## config.mk

```make
export PLATFORM = asap7
export DESIGN_NAME = adder_tree_ctrl
export DESIGN_NICKNAME = d
export VERILOG_FILES = /design/src/rtl/adder_tree_ctrl.sv
export SDC_FILE = /design/constraint.sdc
export NUM_CORES = 1
export LEC_CHECK = 0
export ABC_AREA = 1
export BUFFER_PORTS_ARGS = -buffer_cell BUFx4_ASAP7_75t_R
export CAP_MARGIN = 20
export CORE_ASPECT_RATIO = 0.9
export CORE_UTILIZATION = 25
export CORNER = BC
export DETAILED_ROUTE_END_ITERATION = 10
export GPL_TIMING_DRIVEN = 0
export PLACE_DENSITY_LB_ADDON = 0.3
export SLEW_MARGIN = 20
export SYNTH_ARGS = -nofsm -noshare
export SYNTH_HDL_FRONTEND = slang
export SYNTH_SLANG_ARGS = --single-unit
```

## constraint.sdc

```tcl
# times in ps, capacitances in fF
create_clock -name clk -period 230 [get_ports clk]
set_clock_uncertainty 15 [all_clocks]
set_input_delay 46 -clock clk [delete_from_list [all_inputs] [get_ports clk]]
set_output_delay 46 -clock clk [all_outputs]
set_load 1 [all_outputs]
```

## src/rtl/adder_tree_ctrl.sv

```systemverilog
// PSUM adder-tree sequencer: one PSUM handshake per pass, then serialises the tree result as 32b words.
// Optional ADDER_TREE_CTRL_STALL_CNT_EN adds a saturating output-stall counter on port stall_cnt.
`timescale 1ns/1ps
module adder_tree_ctrl #(
  parameter int PASS_W = 8,
  parameter int OUT_W  = 32,
  parameter int RES_W  = 288
) (
  input  logic              clk,
  input  logic              rst_n,
  input  logic              cfg_start,
  input  logic [1:0]        cfg_mode,
  input  logic [PASS_W-1:0] cfg_num_pass,
  output logic              busy,
  output logic              done,
  output logic              cfg_err,
  input  logic              psum_valid,
  output logic              psum_ready,
  output logic [1:0]        at_mode,
  input  logic [RES_W-1:0]  at_res,
  output logic              out_valid,
  input  logic              out_ready,
  output logic [OUT_W-1:0]  out_data,
  output logic              out_last
`ifdef ADDER_TREE_CTRL_STALL_CNT_EN
  ,
  output logic [15:0]       stall_cnt
`endif
);

  typedef enum logic [2:0] {
    S_IDLE,
    S_REQ,
    S_WAIT,
    S_CAP,
    S_DRAIN,
    S_DONE
  } state_t;

  state_t              state_q, state_d;
  logic [1:0]          mode_q;
  logic [PASS_W-1:0]   pass_q;
  logic [RES_W-1:0]    buf_q;
  logic [3:0]          idx_q;
  logic                err_q;
  logic [3:0]          last_idx;
  logic                word_last;
  logic                start_legal;
  logic                start_illegal;

  assign start_legal   = (state_q == S_IDLE) && cfg_start && (cfg_mode != 2'b11);
  assign start_illegal = (state_q == S_IDLE) && cfg_start && (cfg_mode == 2'b11);

  // Index of the last 32b word in a pass: 1, 3 or 9 words per pass.
  always_comb begin
    last_idx = 4'd8;
    case (mode_q)
      2'b00:   last_idx = 4'd0;
      2'b01:   last_idx = 4'd2;
      default: last_idx = 4'd8;
    endcase
  end

  assign word_last = (idx_q == last_idx);

  always_ff @(posedge clk or negedge rst_n) begin
    if (!rst_n) state_q <= S_IDLE;
    else        state_q <= state_d;
  end

  always_comb begin
    state_d = state_q;
    case (state_q)
      S_IDLE:  if (start_legal) state_d = (cfg_num_pass == '0) ? S_DONE : S_REQ;
      S_REQ:   if (psum_valid) state_d = S_WAIT;
      S_WAIT:  state_d = S_CAP;
      S_CAP:   state_d = S_DRAIN;
      S_DRAIN: if (out_ready && word_last) state_d = (pass_q == '0) ? S_DONE : S_REQ;
      S_DONE:  state_d = S_IDLE;
      default: state_d = S_IDLE;
    endcase
  end

  // busy covers the accepting start cycle itself, so it rises together with the strobe.
  assign busy       = (state_q != S_IDLE) || start_legal;
  assign done       = (state_q == S_DONE);
  assign psum_ready = (state_q == S_REQ);
  assign out_valid  = (state_q == S_DRAIN);
  assign out_last   = (state_q == S_DRAIN) && word_last && (pass_q == '0);
  assign out_data   = buf_q[{idx_q, 5'b00000} +: OUT_W];
  assign at_mode    = mode_q;
  assign cfg_err    = err_q;

  always_ff @(posedge clk or negedge rst_n) begin
    if (!rst_n) begin
      mode_q <= 2'b00;
      pass_q <= '0;
      buf_q  <= '0;
      idx_q  <= '0;
      err_q  <= 1'b0;
    end else begin
      if (start_legal) begin
        mode_q <= cfg_mode;
        pass_q <= cfg_num_pass;
        err_q  <= 1'b0;
      end else if (start_illegal) begin
        err_q  <= 1'b1;
      end
      if (state_q == S_CAP) begin
        buf_q <= at_res;
        idx_q <= '0;
        if (pass_q != '0) pass_q <= pass_q - 1'b1;
      end
      if ((state_q == S_DRAIN) && out_ready && !word_last) idx_q <= idx_q + 1'b1;
    end
  end

`ifdef ADDER_TREE_CTRL_STALL_CNT_EN
  always_ff @(posedge clk or negedge rst_n) begin
    if (!rst_n)                                                    stall_cnt <= '0;
    else if (start_legal)                                          stall_cnt <= '0;
    else if ((state_q == S_DRAIN) && !out_ready && (stall_cnt != 16'hFFFF)) stall_cnt <= stall_cnt + 1'b1;
  end
`endif

endmodule
```

## asap7_excerpts/config.mk

```make
# Some lines of asap7/config.mk
# A value set with ?= is a default, which the design's own settings replace.
export DONT_USE_CELLS          = *x1p*_ASAP7* *xp*_ASAP7*
export DONT_USE_CELLS          += SDF* ICG*
export MIN_ROUTING_LAYER       ?= M2
export MIN_CLK_ROUTING_LAYER   ?= M4
export MAX_ROUTING_LAYER       ?= M7
```

## asap7_excerpts/tech.lef

```lef
# Some lines of asap7/lef/asap7_tech_1x_201209.lef
LAYER M1
  TYPE ROUTING ;
  DIRECTION VERTICAL ;
  PITCH 0.036 ;
  WIDTH 0.018 ;
END M1
LAYER M2
  TYPE ROUTING ;
  DIRECTION HORIZONTAL ;
  WIDTH 0.018 ;
  PITCH 0.045 0.036 ;
END M2
LAYER M3
  TYPE ROUTING ;
  DIRECTION VERTICAL ;
  PITCH 0.036 ;
  WIDTH 0.018 ;
END M3
LAYER M4
  TYPE ROUTING ;
  DIRECTION HORIZONTAL ;
  PITCH 0.048 ;
  WIDTH 0.024 ;
END M4
LAYER M5
  TYPE ROUTING ;
  DIRECTION VERTICAL ;
  PITCH 0.048 ;
  WIDTH 0.024 ;
END M5
LAYER M6
  TYPE ROUTING ;
  DIRECTION HORIZONTAL ;
  PITCH 0.064 ;
  WIDTH 0.032 ;
END M6
LAYER M7
  TYPE ROUTING ;
  DIRECTION VERTICAL ;
  PITCH 0.064 ;
  WIDTH 0.032 ;
  TYPE ROUTING ;
  DIRECTION VERTICAL ;
END M7
# Some lines of asap7/lef/asap7sc7p5t_28_R_1x_220121a.lef
SITE asap7sc7p5t
  CLASS CORE ;
  SIZE 0.054 BY 0.270 ;
END asap7sc7p5t
```

## asap7_excerpts/setRC.tcl

```tcl
# Some lines of asap7/setRC.tcl
# Resistance in kohm and capacitance in fF, per um of wire. Final timing uses extracted values instead.
set_layer_rc -layer M2 -resistance 4.62311E-02 -capacitance 1.84542E-01
set_layer_rc -layer M3 -resistance 3.63251E-02 -capacitance 1.53955E-01
set_layer_rc -layer M4 -resistance 2.03083E-02 -capacitance 1.89434E-01
set_layer_rc -layer M5 -resistance 1.93005E-02 -capacitance 1.71593E-01
set_layer_rc -layer M6 -resistance 1.18619E-02 -capacitance 1.76146E-01
set_layer_rc -layer M7 -resistance 1.25311E-02 -capacitance 1.47030E-01
set_wire_rc -signal -resistance 3.23151E-02 -capacitance 1.73323E-01
set_wire_rc -clock -resistance 5.13971E-02 -capacitance 1.44549E-01
```

## asap7_excerpts/cells.lib

```liberty
/* An excerpt, not the whole library; the values are those that the flow read. It holds, for a
   selection of cell families, the type with the most instances after synthesis (run 1). Some cells
   of the worst setup path after layout (run 1) are included. Delay tables are given for some arcs
   of that path, cut to the rows and columns near its slews and loads. Units and nominal conditions,
   the same in each file, are given once. Everything else is left out. */
/* asap7/lib/NLDM/asap7sc7p5t_AO_RVT_FF_nldm_211120.lib.gz */
library (asap7sc7p5t_AO_RVT_FF_nldm_211120) {
  delay_model : table_lookup;
  capacitive_load_unit (1,ff);
  leakage_power_unit : "1pW";
  time_unit : "1ps";
  voltage_unit : "1V";
  nom_temperature : 0;
  nom_voltage : 0.77;
  operating_conditions (PVT_0P77V_0C) {
    process : 1;
    temperature : 0;
    voltage : 0.77;
  }
  lu_table_template (delay_template_7x7_x1) {
    variable_1 : input_net_transition;
    variable_2 : total_output_net_capacitance;
  }
  cell (AO21x1_ASAP7_75t_R) {
    area : 0.08748;
    leakage_power () {
      value : 82.0151;
    }
    pin (Y) {
      direction : output;
      function : "(A1 * A2) + (B)";
      timing () {
        related_pin : "A2";
        timing_sense : positive_unate;
        timing_type : combinational;
        cell_fall (delay_template_7x7_x1) {
          index_1 ("10, 20, 40");
          index_2 ("0.72, 1.44, 2.88");
          values ( \
            "14.8948, 17.0571, 20.8193", \
            "17.4909, 19.6835, 23.4778", \
            "21.1703, 23.4258, 27.2584" \
          );
        }
      }
    }
    pin (A1) {
      direction : input;
      capacitance : 0.620008;
    }
    pin (A2) {
      direction : input;
      capacitance : 0.634173;
    }
    pin (B) {
      direction : input;
      capacitance : 0.634463;
    }
  }
}
/* asap7/lib/NLDM/asap7sc7p5t_INVBUF_RVT_FF_nldm_220122.lib.gz */
library (asap7sc7p5t_INVBUF_RVT_FF_nldm_211120) {
  lu_table_template (delay_template_7x7_x1) {
    variable_1 : input_net_transition;
    variable_2 : total_output_net_capacitance;
  }
  cell (BUFx4_ASAP7_75t_R) {
    area : 0.10206;
    pin (Y) {
      direction : output;
      function : "A";
      timing () {
        related_pin : "A";
        timing_sense : positive_unate;
        timing_type : combinational;
        cell_rise (delay_template_7x7_x1) {
          index_1 ("10, 20, 40");
          index_2 ("2.88, 5.76");
          values ( \
            "19.4929, 22.2241", \
            "22.6094, 25.2545", \
            "27.7883, 30.476" \
          );
        }
      }
    }
    pin (A) {
      direction : input;
      capacitance : 0.581966;
    }
  }
  cell (BUFx6f_ASAP7_75t_R) {
    area : 0.1458;
    pin (Y) {
      direction : output;
      function : "A";
      timing () {
        related_pin : "A";
        timing_sense : positive_unate;
        timing_type : combinational;
        cell_fall (delay_template_7x7_x1) {
          index_1 ("10, 20");
          index_2 ("2.88, 5.76, 11.52");
          values ( \
            "13.3651, 14.9841, 17.745", \
            "16.4406, 18.0847, 20.795" \
          );
        }
      }
    }
    pin (A) {
      direction : input;
      capacitance : 1.33316;
    }
  }
  cell (INVx5_ASAP7_75t_R) {
    area : 0.10206;
    pin (Y) {
      direction : output;
      function : "!A";
      timing () {
        related_pin : "A";
        timing_sense : negative_unate;
        timing_type : combinational;
        cell_fall (delay_template_7x7_x1) {
          index_1 ("10, 20");
          index_2 ("5.76, 11.52");
          values ( \
            "7.09776, 9.98421", \
            "9.01964, 12.7441" \
          );
        }
      }
    }
    pin (A) {
      direction : input;
      capacitance : 3.22842;
    }
  }
}
/* asap7/lib/NLDM/asap7sc7p5t_OA_RVT_FF_nldm_211120.lib.gz */
library (asap7sc7p5t_OA_RVT_FF_nldm_211120) {
  lu_table_template (delay_template_7x7_x1) {
    variable_1 : input_net_transition;
    variable_2 : total_output_net_capacitance;
  }
  cell (OAI21x1_ASAP7_75t_R) {
    area : 0.11664;
    pin (Y) {
      direction : output;
      function : "(!A1 * !A2) + (!B)";
      timing () {
        related_pin : "A1";
        timing_sense : negative_unate;
        timing_type : combinational;
        cell_rise (delay_template_7x7_x1) {
          index_1 ("10, 20, 40");
          index_2 ("0.72, 1.44");
          values ( \
            "9.12952, 11.0154", \
            "11.6419, 13.9745", \
            "15.0582, 18.0923" \
          );
        }
      }
    }
    pin (A1) {
      direction : input;
      capacitance : 1.23921;
    }
    pin (A2) {
      direction : input;
      capacitance : 1.07892;
    }
    pin (B) {
      direction : input;
      capacitance : 1.37889;
    }
  }
}
/* asap7/lib/NLDM/asap7sc7p5t_SIMPLE_RVT_FF_nldm_211120.lib.gz */
library (asap7sc7p5t_SIMPLE_RVT_FF_nldm_250407) {
  cell (NOR2x1_ASAP7_75t_R) {
    area : 0.08748;
    cell_leakage_power : 45.8729;
    leakage_power () {
      value : 45.8729;
    }
    pin (Y) {
      direction : output;
      function : "(!A * !B)";
    }
    pin (A) {
      direction : input;
      capacitance : 1.08944;
    }
    pin (B) {
      direction : input;
      capacitance : 1.10419;
    }
  }
}
/* asap7/lib/NLDM/asap7sc7p5t_SEQ_RVT_FF_nldm_220123.lib */
library (asap7sc7p5t_SEQ_RVT_FF_nldm_220123) {
  lu_table_template (delay_template_7x7) {
    variable_1 : input_net_transition;
    variable_2 : total_output_net_capacitance;
  }
  cell (DFFASRHQNx1_ASAP7_75t_R) {
    area : 0.37908;
    leakage_power () {
      value : 190.671;
    }
    pin (QN) {
      direction : output;
      function : "IQN";
      timing () {
        related_pin : "CLK";
        timing_sense : non_unate;
        timing_type : rising_edge;
        cell_rise (delay_template_7x7) {
          index_1 ("10, 20, 40");
          index_2 ("0.72, 1.44");
          values ( \
            "38.459, 42.001", \
            "41.1668, 44.7092", \
            "45.1073, 48.6359" \
          );
        }
      }
    }
    pin (CLK) {
      direction : input;
      capacitance : 0.503152;
    }
    pin (D) {
      direction : input;
      capacitance : 0.623429;
    }
    pin (RESETN) {
      direction : input;
      capacitance : 0.802909;
    }
    pin (SETN) {
      direction : input;
      capacitance : 1.16446;
    }
    ff (IQN,IQNN) {
      clear : "!SETN";
      clocked_on : "CLK";
      next_state : "!D";
      preset : "!RESETN";
    }
  }
}
```

# Word level (Yosys, flattened, before mapping)
# Index checks and enable logic that the tools add are counted.
op_classes:
  n_addsub: 2
  n_eq_ne: 12
  shifts: 1
  n_mux: 14
  reduce_logical: 19
op_table:
  columns: ["cell", "count"]
  rows:
  - ["288-bit by 10-bit indexed part select with 32-bit output", 1]
  - ["8-bit two-way mux", 3]
  - ["8-bit zero test", 2]
  - ["3-bit two-way mux", 5]
  - ["3-bit one-hot mux with 5 select lines", 1]
  - ["1-bit logical AND", 8]
  - ["4-bit two-way mux", 2]
  - ["4-bit one-hot mux with 2 select lines", 1]
  - ["8-bit nonzero test", 1]
  - ["8-bit by 1-bit subtractor with 8-bit output (second input constant)", 1]
  - ["3-bit by 2-bit == test with 1-bit output (second input constant)", 2]
  - ["3-bit == test (second input constant)", 2]
  - ["2-bit inequality test (second input constant)", 3]
  - ["4-bit by 1-bit adder with 4-bit output (second input constant)", 1]
  - ["4-bit == test", 1]
  - ["2-bit nonzero test", 2]
  - ["3-bit by 1-bit == test with 1-bit output (second input constant)", 1]
  - ["3-bit zero test", 1]
  - ["3-bit AND reduction", 1]
  - ["3-bit nonzero test", 1]
  - ["2-bit by 1-bit == test with 1-bit output (second input constant)", 1]
  - ["2-bit == test (second input constant)", 1]
  - ["2-bit zero test", 1]
  - ["1-bit two-way mux", 2]
  - ["other kinds (3)", 3]
totals:
  register_bits: 306
  inputBits: 303
  output_inout_bits: 40
  elab_cells: 54

# Longest topological paths before layout
# Gate-level depths: netlist (run 1).
logic_depth:
  word_depth: 6
  ltp_mapped: 8
  ltp_nobuf: 7

# Worst setup path before layout (run 1)
# OpenSTA, ideal clock, no wires.
synth_path:
  path_kind: "reg-to-output"
  start: "register idx_q[1]"
  end: "output port out_data[10]"
  arrival_ps: 161.7
  t_required_ps: 169.0
  path_slack_ps: 7.3
  stages_incl_launch_ff: 8
  path_buffers: 4
  cell_sequence: "DFFASRHQNx1 > BUFx3 > BUFx2 > AND3x1 > BUFx2 > BUFx2 > NAND2x1 > OAI21x1"
synth_between:
  elab_chain_cells: 1
synth_lines:
  columns: ["item", "line", "source"]
  rows:
  - ["start, declared", "44", "logic [3:0] idx_q;"]
  - ["start signal, assigned", "114", "if ((state_q == S_DRAIN) && out_ready && !word_last) idx_q <= idx_q + 1'b1;"]
  - ["288-bit by 10-bit indexed part select with 32-bit output", "90", "assign out_data = buf_q[{idx_q, 5'b00000} +: OUT_W];"]
  - ["end, declared", "23", "output logic [OUT_W-1:0] out_data,"]
# No other way between the ends.

# Worst setup path after layout (run 1)
layout_path:
  start: "register idx_q[0]"
  end: "output port out_data[22]"
# The elaborated chain is that of the path after synthesis.

# Cells and area after synthesis (run 1), for the excerpt's cell types
synth_cell_usage:
  columns: ["cell_type", "count", "total_area_um2"]
  rows:
  - ["AO21x1", 388, 33.942]
  - ["DFFASRHQNx1", 306, 115.998]
  - ["NOR2x1", 273, 23.882]
  - ["OAI21x1", 42, 4.899]
  - ["BUFx6f", 16, 2.333]
  - ["types not in the excerpt (24)", 567, 51.336]
  - ["all cells", 1592, 232.391]

# Slew, load and delay along the final worst setup path (run 1)
# Loads are pin plus wire capacitance. Wire resistance can move a delay away from a plain table lookup.
layout_path_start:
  path_kind: "reg-to-output"
  launch_clk_at_ps: 68.5
layout_arcs:
  columns: ["cell_type", "arc", "edge_in_out", "wire_delay_in_ps", "input_slew_ps", "fanout", "load_fF", "arc_delay_ps", "out_arrival_ps"]
  rows:
  - ["DFFASRHQNx1", "CLK->QN", "rise->rise", 0.0, 13.5, 1, 1.43, 42.8, 111.3]
  - ["BUFx6f", "A->Y", "rise->rise", 0.1, 18.2, 4, 7.90, 16.3, 127.7]
  - ["INVx5", "A->Y", "rise->fall", 3.6, 16.6, 3, 5.93, 8.3, 139.6]
  - ["BUFx12f", "A->Y", "fall->fall", 0.3, 10.5, 6, 12.08, 14.3, 154.1]
  - ["BUFx6f", "A->Y", "fall->fall", 5.6, 20.0, 10, 9.37, 18.8, 178.5]
  - ["AO21x1", "A1->Y", "fall->fall", 2.6, 15.0, 1, 1.38, 19.1, 200.2]
  - ["AO21x2", "B->Y", "fall->fall", 0.3, 10.8, 1, 3.81, 22.8, 223.3]
  - ["AO21x1", "A2->Y", "fall->fall", 1.4, 15.8, 1, 1.27, 18.1, 242.7]
  - ["OAI21x1", "A1->Y", "fall->rise", 0.1, 10.2, 1, 0.63, 8.9, 251.7]
  - ["BUFx4", "A->Y", "rise->rise", 0.0, 10.5, 1, 1.99, 18.7, 270.5]
layout_path_end:
  arrival_ps: 270.9
  t_required_ps: 169.0
  path_slack_ps: -101.9

==> results.md, run 1 <==
* Outcome: finished with violations
* Failing checks: setup timing
* All-Layer GR Usage at 0.102
* Final Non-Filler Cells at 3237
* # rows at 106
* Post-Syn Area at 232 µm²
* 1st-iter DRT viols at 444
* Setup violators final at 255
* Worst reg-to-reg setup slack at -19 ps
* Yosys warns at 1
* Die Span Y at 30.9 µm
* Vias per inst at 6.85
* CTS Buf Count at 19
* DR top layer: M7
* Vias in the first global route at 19500
* Yosys reg bits at 306
* Final Hold Violating Endpoints at 0
* CP startpoint kind: register
* Fin util at 0.401
* Routed M2 length at 3.69 mm
* Clock period minus worst slack at 332 ps
* Crit path kind: reg2out
* Final wirelength at 9.82 mm
* Fin worst setup slack at -102 ps
* Inserted Diodes at 0
* CP peak stage delay at 43 ps
* Worst hold path type: in2reg
* DR vias at 22200
* Commonest non-fill, non-tap cell in the layout: BUFx2
* Final Max Tran Viols at 0
* Rel. slew slack at 0.236
* Mapped Avg Cell Area at 0.146 µm²
* M4 WL at 1.15 mm
* Clock sink count at 306
* Power density over cell area at 35800 nW/µm²
* Synth cell types at 29
* Filler instances at 4573
* Longest Clk Path Bufs at 3
* CP required at 169 ps
* MaxCap Viol Count at 0
* Die area at 1060 µm²
* Share of post-route cells with drive strength above 1 at 0.515
* Ys flop type: DFFASRHQNx1
* Post-detail-place hpwl at 7.16 mm
* RSZ-0062 raised after global routing: yes
* Worst path arrival time at 271 ps
* Clock slew at reported path FFs at 18 ps
* Fmax at 3010 MHz
* Critical Path Sink Type: primary output
* Routed wire per std cell at 3.03 µm
* Grt ovf at 0
* DRC at 0
* Worst Tran Pin Value at 245 ps
* Asr flop ratio synth at 1.00
* VDD IR-drop max at 0.00905 V
* Worst-path fanout max at 10
* CTS tree: done
* Number of port buffers at 342
* Layout Nets at 3263
* Placed cell count at 2508
* Synthesis-to-layout area growth at 58.3%
* Final estimated routing congestion in global placement at 0.606
* Slowest-stage cell, CP: DFFASRHQNx1
* Commonest cells after routing, fill and taps aside: BUFx2, AO21x1, BUFx4
* Worst skew pair latency at 69 ps
* Gate count of the mapped netlist at 1592
* Delay-heaviest family, CP: buffers and inverters
* CP bufs+invs at 5
* CTS H-Tree Depth at 1
* Clock Root Buffer: BUFx8
* Post-synthesis sequential area ratio at 0.499
* Largest net degree at the start of global routing at 101
* Critical-path cell list: BUFx6f, INVx5, BUFx12f, BUFx6f, AO21x1, AO21x2, AO21x1, OAI21x1, BUFx4
* Number of routed nets with antenna violations at 0
* First-pass GRT wire length at 12.8 mm
* LEAKAGE at 0.212 µW
* Period utilisation layout at 1.44
* Core area at 918 µm²
* M3 WL at 4.59 mm
* Starting Density at 0.253
* Die width at 34.1 µm
* Ports at 343
* Drt pass-1 iters at 6
[final cells by class]
| type | count | area [µm²] | share of cell area |
|---|---|---|---|
| Tap cell | 266 | 7.76 | 0.0211 |
| Buffer | 122 | 19.0 | 0.0518 |
| Timing Repair Buffer | 1047 | 95.9 | 0.261 |
| Multi-Input combinational cell | 1099 | 106 | 0.287 |
| Inverter | 59 | 2.93 | 0.00797 |
| Sequential cell | 306 | 116 | 0.315 |
| Tie cell | 306 | 13.4 | 0.0364 |
| Clock inverter | 5 | 0.408 | 0.00111 |
| Clock buffer | 27 | 6.77 | 0.0184 |
[routing by layer]
layer,track usage,vias to the layer above
M4,0.0368,274
M1,-,7751
M7,0.000262,-
M3,0.202,1623
M5,0.0228,4
M6,0.000593,2
M2,0.238,12500
[state kept, by name, summed over array words and instances, names as in the netlist]
signal / cells
at_mode: 2
buf_q: 288
cfg_err: 1
idx_q: 4
pass_q: 8
state_q: 3
[per-stage QoR]
| stage | instance area (µm²) | setup TNS [ps] | power (µW) | hold WS (ps) | setup WS [ps] |
|---|---|---|---|---|---|
| floorplan | 246 | 0 | 8320 | 14.1 | 7.26 |
| global placement | 288 | -20238 | 9690 | 24.8 | -79.2 |
| detailed placement | 289 | -5231 | 9730 | 25.3 | -59.1 |
| CTS | 339 | -3171 | 11800 | -19.7 | -98.0 |
| global route | 368 | -6799 | 13500 | -1.21 | -109 |
| finish | 368 | -4904 | 13200 | 0.785 | -102 |
[worst paths after layout]
check / startpoint / endpoint / depth (start not counted)
worst max-delay path: idx_q[0] / out_data[22] / 9
worst min-delay path: at_res[117] / buf_q[117] / 4
worst max register to register: state_q[1] / buf_q[128] / 10
worst min register to register: cfg_err / cfg_err / 1
max in group asynchronous: rst_n / buf_q[285] / 6
min in group asynchronous: rst_n / buf_q[173] / 5
[logic make-up after synthesis]
family          count (synthesis)  share of synthesized area
flops                         306                      0.499
other cells                     1                   0.000188
simple gates                  457                      0.175
buf+inv                       186                     0.0622
compound gates                636                      0.259
xor+xnor                        6                    0.00414
[where the power goes]
group          switching [µW]  internal, µW  leakage (µW)  total (µW)
Clock                     758           827       0.00690        1580
Combinational            3270          4260         0.170        7530
Sequential                735          3310        0.0346        4050
[worst min-delay path: cells and delay by family]
family          cells  cell delay, ps
buf+inv             3              40
compound gates      1              16
[cell usage after synthesis (2+ instances only)]
cell type	instances	area, µm²
BUFx6f	16	2.33
OR3x1	2	0.175
BUFx2	84	6.12
XOR2x2	6	0.962
AO21x2	160	16.3
INVx1	55	2.41
AOI21x1	12	1.40
AND3x1	72	6.30
BUFx12f	4	1.05
DFFASRHQNx1	306	116
NOR2x1	273	23.9
OA21x2	32	3.27
BUFx3	14	1.22
OAI21x1	42	4.90
AND2x2	45	3.94
NAND2x1	53	4.64
BUFx4f	9	1.05
NAND3x1	8	1.28
INVx2	2	0.117
AO21x1	388	33.9
[repair_timing]
item / in CTS / in global routing
endpoints found under the setup margin: 298 / 241
hold endpoints to repair: 380 / 75
pin swaps: 13 / 80
hold buffers: 514 / 102
resized for setup: 134 / 281
setup buffers: 18 / 36
gates cloned: 5 / 35
Note: power is estimated with default switching activity, not from simulation.
==> run 2: changes to the inputs <==
- CORE_UTILIZATION: 25 -> 55
==> run 2 against run 1 <==
  * The flow still finishes with violations (setup timing)
  * Sequential share of layout area about the same
  * Clock-buffer cell count down 2
  * Non-clock buffer count fell by 41
  * Fmax is 0.66% higher
  * First-iteration DRC count grew 32%
  * Core utilization is 49 points higher
  * Critical path depth stayed put
  * Setup slack improved by 2.2 ps
==> results.md, run 2 (synthesis gave the netlist of run 1 again) <==
* Outcome: finished with violations
* Failing checks: setup timing
* DR vias at 23800 (+7.1%)
* Worst path arrival time at 269 ps (-2 ps)
* Vias in the first global route at 20200 (+3.4%)
* First-pass GRT wire length at 11.3 mm (-12%)
* Share of post-route cells with drive strength above 1 at 0.551 (+0.0366)
* Power density over cell area at 37000 nW/µm² (+3.5%)
* Clock slew at reported path FFs at 21 ps (+2 ps)
* Final hold slack at 0.154 ps (-0.631 ps)
* Starting Density at 0.561 (+0.308)
* VDD IR-drop max at 0.0179 V (+98%)
* CTS tree: done
* RSZ-0062 raised after global routing: yes
* Longest Clk Path Bufs at 3 (unchanged)
* 1st-iter DRT viols at 584 (+32%)
* Worst Tran Pin Value at 260 ps (+15.1 ps)
* Worst skew pair latency at 68 ps (-2 ps)
* Worst hold path type: in2reg
* Setup violators final at 267 (+4.7%)
* Inserted Diodes at 0 (unchanged)
* Die Span Y at 21.5 µm (-30%)
* Largest Register: buf_q
* Final wirelength at 9.33 mm (-5.0%)
* Routed wire per std cell at 3.04 µm (+0.12%)
* Largest net degree at the start of global routing at 106 (+5.0%)
* Worst-path fanout max at 10 (unchanged)
* Placed cell count at 2384 (-4.9%)
* Ports at 343 (unchanged)
* Final estimated routing congestion in global placement at 0.614 (+1.3%)
* Critical Path Sink Type: primary output
* Core area at 414 µm² (-55%)
* Post-detail-place hpwl at 5.31 mm (-26%)
* CP startpoint kind: register
* Number of port buffers at 342 (unchanged)
* Commonest non-fill, non-tap cell in the layout: BUFx2
* LEAKAGE at 0.216 µW (+1.9%)
* Die width at 23.7 µm (-31%)
* Clock period minus worst slack at 330 ps (-2.18 ps)
* Synthesis-to-layout area growth at 58.5%
* Vias per inst at 7.74 (+13%)
* Clock Root Buffer: BUFx8
* Pre-CTS setup slack at -43.8 ps (+15.3 ps)
* Fmax at 3030 MHz (+0.66%)
* Crit path kind: reg2out
* MaxCap Viol Count at 0 (unchanged)
* Period utilisation layout at 1.43 (-0.00946)
* CTS H-Tree Depth at 1 (unchanged)
* Commonest cells after routing, fill and taps aside: BUFx2, AO21x1, BUFx4
* Number of flip-flops in the largest register at 288 (unchanged)
* Filler instances at 1218 (-73%)
* Number of routed nets with antenna violations at 0 (unchanged)
* Final Non-Filler Cells at 3070 (-5.2%)
* # rows at 71 (-33%)
* Setup tns final at -6288 ps (-1384 ps)
* CTS Buf Count at 17 (-2)
* CP required at 169 ps (about the same)
* Final Hold Violating Endpoints at 0 (unchanged)
* Grt ovf at 0 (unchanged)
* Final Max Tran Viols at 0 (unchanged)
* Die area at 509 µm² (-52%)
* DRC at 0 (unchanged)
* All-Layer GR Usage at 0.179 (+0.0764)
* Clock sink count at 306 (unchanged)
* Fin worst setup slack at -99.7 ps (+2.18 ps)
* Drt pass-1 iters at 7 (+1)
* Rel. slew slack at 0.189 (-0.0471)
* Top flop regs: buf_q (288), pass_q (8), idx_q (4)
* Layout Nets at 3220 (-1.3%)
[run 2: cell types whose count changed in the layout (fill, tap and decap cells not counted), sizes merged]
cell,delta
BUF,-43
[run 2: critical path, stage by stage, from the launching register on]
cell         delay, ps
DFFASRHQNx1         44
BUFx6f              18
INVx6                9
BUFx6f              17
BUFx6f              17
AND2x2              19
OA21x2              18
AO21x1              18
OAI21x1             11
BUFx4               20
[run 2: what timing repair did]
action | CTS | global route
gates resized for setup | 142 | 392
hold buffers | 490 | 76
pin swaps | 34 | 33
hold endpoints to repair | 403 | 72
endpoints found under the setup margin | 294 | 276
gates cloned | 6 | 35
setup buffers | 23 | 31
[run 2: final timing paths]
check	from	to	slack (ps)	cells past startpoint
max in group asynchronous	rst_n	buf_q[265]	33	5
min in group asynchronous	rst_n	buf_q[240]	5	4
min reg2reg	cfg_err	cfg_err	25	1
max reg2reg	state_q[2]	buf_q[115]	-32	12
min	at_res[73]	buf_q[73]	0.2	4
max	idx_q[0]	out_data[7]	-100	9
[run 2: routing by layer]
metal | vias up | part of all wire | track usage | wire (µm)
M4 | 467 | 0.20 | 0.0598 | 1820
M6 | 0 | 0.00064 | 0 | 6
M3 | 3362 | 0.50 | 0.381 | 4650
M2 | 12300 | 0.25 | 0.392 | 2310
M5 | 8 | 0.057 | 0.0419 | 535
M1 | 7665 | - | - | -
M7 | - | 0 | 0.00100 | 0
[run 2: final cells by class]
class | count | area (µm²) | area share
well taps | 142 | 4.14 | 0.0112
multi-input cells | 1099 | 114 | 0.309
tie cells | 306 | 13.4 | 0.0363
clock inverters | 5 | 0.467 | 0.00127
clock buffers | 25 | 6.12 | 0.0166
inverters | 59 | 2.92 | 0.00792
plain buffers | 122 | 18.1 | 0.0491
flip-flops and latches | 306 | 116 | 0.315
repair buffers | 1006 | 93.6 | 0.254
[run 2: report_power, final]
part | leakage (µW) | total (µW) | switching [µW] | internal (µW)
logic | 0.175 | 7880 | 3500 | 4370
registers | 0.0346 | 4260 | 953 | 3310
clock network | 0.00632 | 1490 | 743 | 752
total | 0.216 | 13600 | 5200 | 8430
[run 2: stage by stage]
| stage | total power, µW | instance area, µm² | utilization |
|---|---|---|---|
| floorplan | 8320 | 246 | - |
| global placement | 9450 | 285 | 0.688 |
| detailed placement | 9520 | 286 | 0.691 |
| CTS | 11500 | 335 | 0.809 |
| global route | 13800 | 368 | 0.889 |
| finish | 13600 | 368 | 0.889 |
==> run 3: changes to the inputs <==
- ABC_AREA: 1 -> not set
==> run 3 against run 2 <==
  * The run still ends with setup timing unresolved
  * Combinational power is 6.1% lower
  * First-iteration DRC count grew 13%
  * Critical path depth shrank 3
  * Synthesized area decreased by 0.86%
  * Via count down 5.6%
  * Global-route usage rose by 0.38 points
  * Die area fell by 0.78%
  * Worst hold slack better by 0.21 ps
==> results.md, run 3 <==
* Outcome: finished with violations
* Failing checks: setup timing
* Most numerous cell on the critical path: BUFx2
* Gate count of the mapped netlist at 1629 (+2.3%)
* Asr flop ratio synth at 1.00 (unchanged)
* CTS tree: done
* Final Hold Violating Endpoints at 0 (unchanged)
* Die Span Y at 21.4 µm (-0.39%)
* Worst hold path type: in2reg
* Top flop regs: buf_q (288), pass_q (8), idx_q (4)
* MaxCap Viol Count at 0 (unchanged)
* Synth area leader: DFFASRHQNx1
* Fin worst setup slack at -113 ps (-13.5 ps)
* VDD IR-drop max at 0.0160 V (-11%)
* Starting Density at 0.558 (-0.00343)
* # rows at 71 (unchanged)
* Ys flop type: DFFASRHQNx1
* Synth cell types at 34 (+17%)
* Final wirelength at 8.49 mm (-9.0%)
* Die area at 505 µm² (-0.78%)
* Largest Register: buf_q
* LEAKAGE at 0.205 µW (-4.8%)
* Drt pass-1 iters at 4 (-3)
* Clock period minus worst slack at 343 ps (+13.5 ps)
* Crit path kind: reg2out
* Mapped Avg Cell Area at 0.141 µm² (-3.1%)
* CP startpoint kind: register
* Final Non-Filler Cells at 2964 (-3.5%)
* Grt ovf at 0 (unchanged)
* DR vias at 22400 (-5.6%)
* Fmax at 2910 MHz (-3.9%)
* Worst skew pair latency at 70 ps (+3 ps)
* All-Layer GR Usage at 0.182 (+0.00382)
* CTS H-Tree Depth at 1 (unchanged)
* Layout Nets at 3116 (-3.2%)
* Number of flip-flops in the largest register at 288 (unchanged)
* Vias in the first global route at 20300 (+0.46%)
* Setup violators final at 298 (+12%)
* Vias per inst at 7.57 (-2.2%)
* 1st-iter DRT viols at 661 (+13%)
* Post-synth top cells: DFFASRHQNx1, AO21x1, INVx1, AND2x2
* Worst-path fanout max at 10 (unchanged)
* Core area at 413 µm² (-0.25%)
* Post-Syn Area at 230 µm² (-0.86%)
* Period utilisation layout at 1.49 (+0.0588)
* Most frequent cell after synthesis: DFFASRHQNx1
* Share of post-route cells with drive strength above 1 at 0.477 (-0.0746)
* Clock Root Buffer: BUFx8
* Number of routed nets with antenna violations at 0 (unchanged)
* Yosys top cell area share at 0.503 (+0.00433)
* First-pass GRT wire length at 11.4 mm (+0.92%)
* Pre-CTS setup slack at -66.6 ps (-22.8 ps)
* Yosys reg bits at 306 (unchanged)
* CTS Buf Count at 17 (unchanged)
* Worst Tran Pin Value at 279 ps (+19.5 ps)
* Post-synthesis sequential area ratio at 0.503 (+0.00433)
* Placed cell count at 2420 (+1.5%)
* Yosys warns at 1 (unchanged)
* DRC at 0 (unchanged)
* Largest net degree at the start of global routing at 108 (+1.9%)
* Clock slew at reported path FFs at 24 ps (+4 ps)
* Routed wire per std cell at 2.86 µm (-5.7%)
* Inserted Diodes at 0 (unchanged)
* Slowest-stage cell, CP: DFFASRHQNx1
* Post-detail-place hpwl at 5.23 mm (-1.7%)
* Die width at 23.6 µm (-0.39%)
* Number of port buffers at 342 (unchanged)
* Final Max Tran Viols at 0 (unchanged)
* Power density over cell area at 37100 nW/µm² (+0.12%)
* Final estimated routing congestion in global placement at 0.606 (-1.2%)
* Commonest non-fill, non-tap cell in the layout: BUFx2
* Clock sink count at 306 (unchanged)
* Rel. slew slack at 0.128 (-0.0608)
* RSZ-0062 raised after global routing: yes
* CP peak stage delay at 42 ps (-2 ps)
* Worst path arrival time at 282 ps (+14 ps)
* Critical Path Sink Type: primary output
* Critical-path cell list: BUFx2, INVx1, BUFx2, OR3x1, AO32x1, BUFx4f
* CP required at 169 ps (about the same)
* Commonest cells after routing, fill and taps aside: BUFx2, BUFx4, DFFASRHQNx1, TIEHIx1, AO21x1
* Synth area leaders: DFFASRHQNx1, AO21x1, OA211x2
* Ports at 343 (unchanged)
* Longest Clk Path Bufs at 3 (unchanged)
* Synthesis-to-layout area growth at 49.7%
## run 3: cell types whose count changed in the layout (fill, tap and decap cells not counted), sizes merged, moves of 25 or more
cell | previous run | this run
OA21 | 32 | 7
AND3 | 72 | 7
OR3 | 2 | 70
BUF | 1153 | 1013
INV | 64 | 180
AND2 | 45 | 165
NAND2 | 54 | 134
AO21 | 548 | 293
OA211 | 0 | 131
OAI21 | 42 | 2
NOR2 | 274 | 134
AO32 | 0 | 37
## run 3: area by class of cell
type / count / area [µm²]
Fill cell: 1544 / 68.2
Clock inverter: 2 / 0.233
Inverter: 178 / 7.96
Tap cell: 142 / 4.14
Tie cell: 306 / 13.4
Timing Repair Buffer: 859 / 79.1
Buffer: 128 / 20.5
Sequential cell: 306 / 116
Clock buffer: 26 / 6.40
Multi-Input combinational cell: 1017 / 97.0
## run 3: worst paths after layout
check	startpoint	end	slack, ps	depth (start not counted)
max in group asynchronous	rst_n	buf_q[48]	69	5
max reg2reg	state_q[1]	buf_q[265]	-24	10
min in group asynchronous	rst_n	buf_q[232]	3	4
min reg2reg	pass_q[6]	pass_q[6]	28	1
max	idx_q[2]	out_data[24]	-113	6
min	at_res[232]	buf_q[232]	0.4	4
## run 3: worst max-delay path, delay by kind of cell, from the launching register on
family,cells,cell delay [ps]
AND/OR/NAND/NOR,1,26
flip-flops,1,42
AO/OA/AOI/OAI,1,29
buffers and inverters,4,105
## run 3: stage by stage
step	hold slack, ps	instance area [µm²]	util	TNS (ps)	power (µW)
after floorplan	14.1	244	-	0	8330
after global placement	26.2	283	0.685	-11875	9640
after detailed placement	27.1	284	0.687	-1956	9710
after CTS	0.0426	327	0.791	-3721	11600
after global routing	1.15	345	0.835	-6563	13000
final	0.364	345	0.835	-5619	12800
## run 3: layer usage
| metal | vias to the layer above | share of wire | routed length, µm | GRT usage |
|---|---|---|---|---|
| M4 | 459 | 0.19 | 1620 | 0.0658 |
| M7 | - | 0 | 0 | 0.000558 |
| M3 | 2944 | 0.50 | 4210 | 0.391 |
| M2 | 11600 | 0.26 | 2230 | 0.389 |
| M5 | 16 | 0.049 | 413 | 0.0463 |
| M6 | 0 | 0.0018 | 15 | 0.00111 |
| M1 | 7457 | - | - | - |
## run 3: cells by family after synthesis
family          count (synthesis)  synth area share
simple gates                  524             0.200
xor+xnor                        5           0.00348
compound gates                487             0.211
flops                         306             0.503
buf+inv                       306            0.0816
other cells                     1          0.000190
## run 3: what timing repair did
| item | CTS | global route |
|---|---|---|
| gates resized for setup | 92 | 282 |
| setup endpoints to repair | 37 | 311 |
| pin swaps | 11 | 39 |
| endpoints found under the hold margin | 395 | 1 |
| hold buffers | 439 | 1 |
| cloned | 1 | 38 |
| setup buffers | 16 | 21 |
## run 3: power by group
part / switching [µW] / internal [µW] / leakage (µW)
clock: 723 / 777 / 0.00641
combinational: 3290 / 4110 / 0.164
sequential: 592 / 3290 / 0.0346
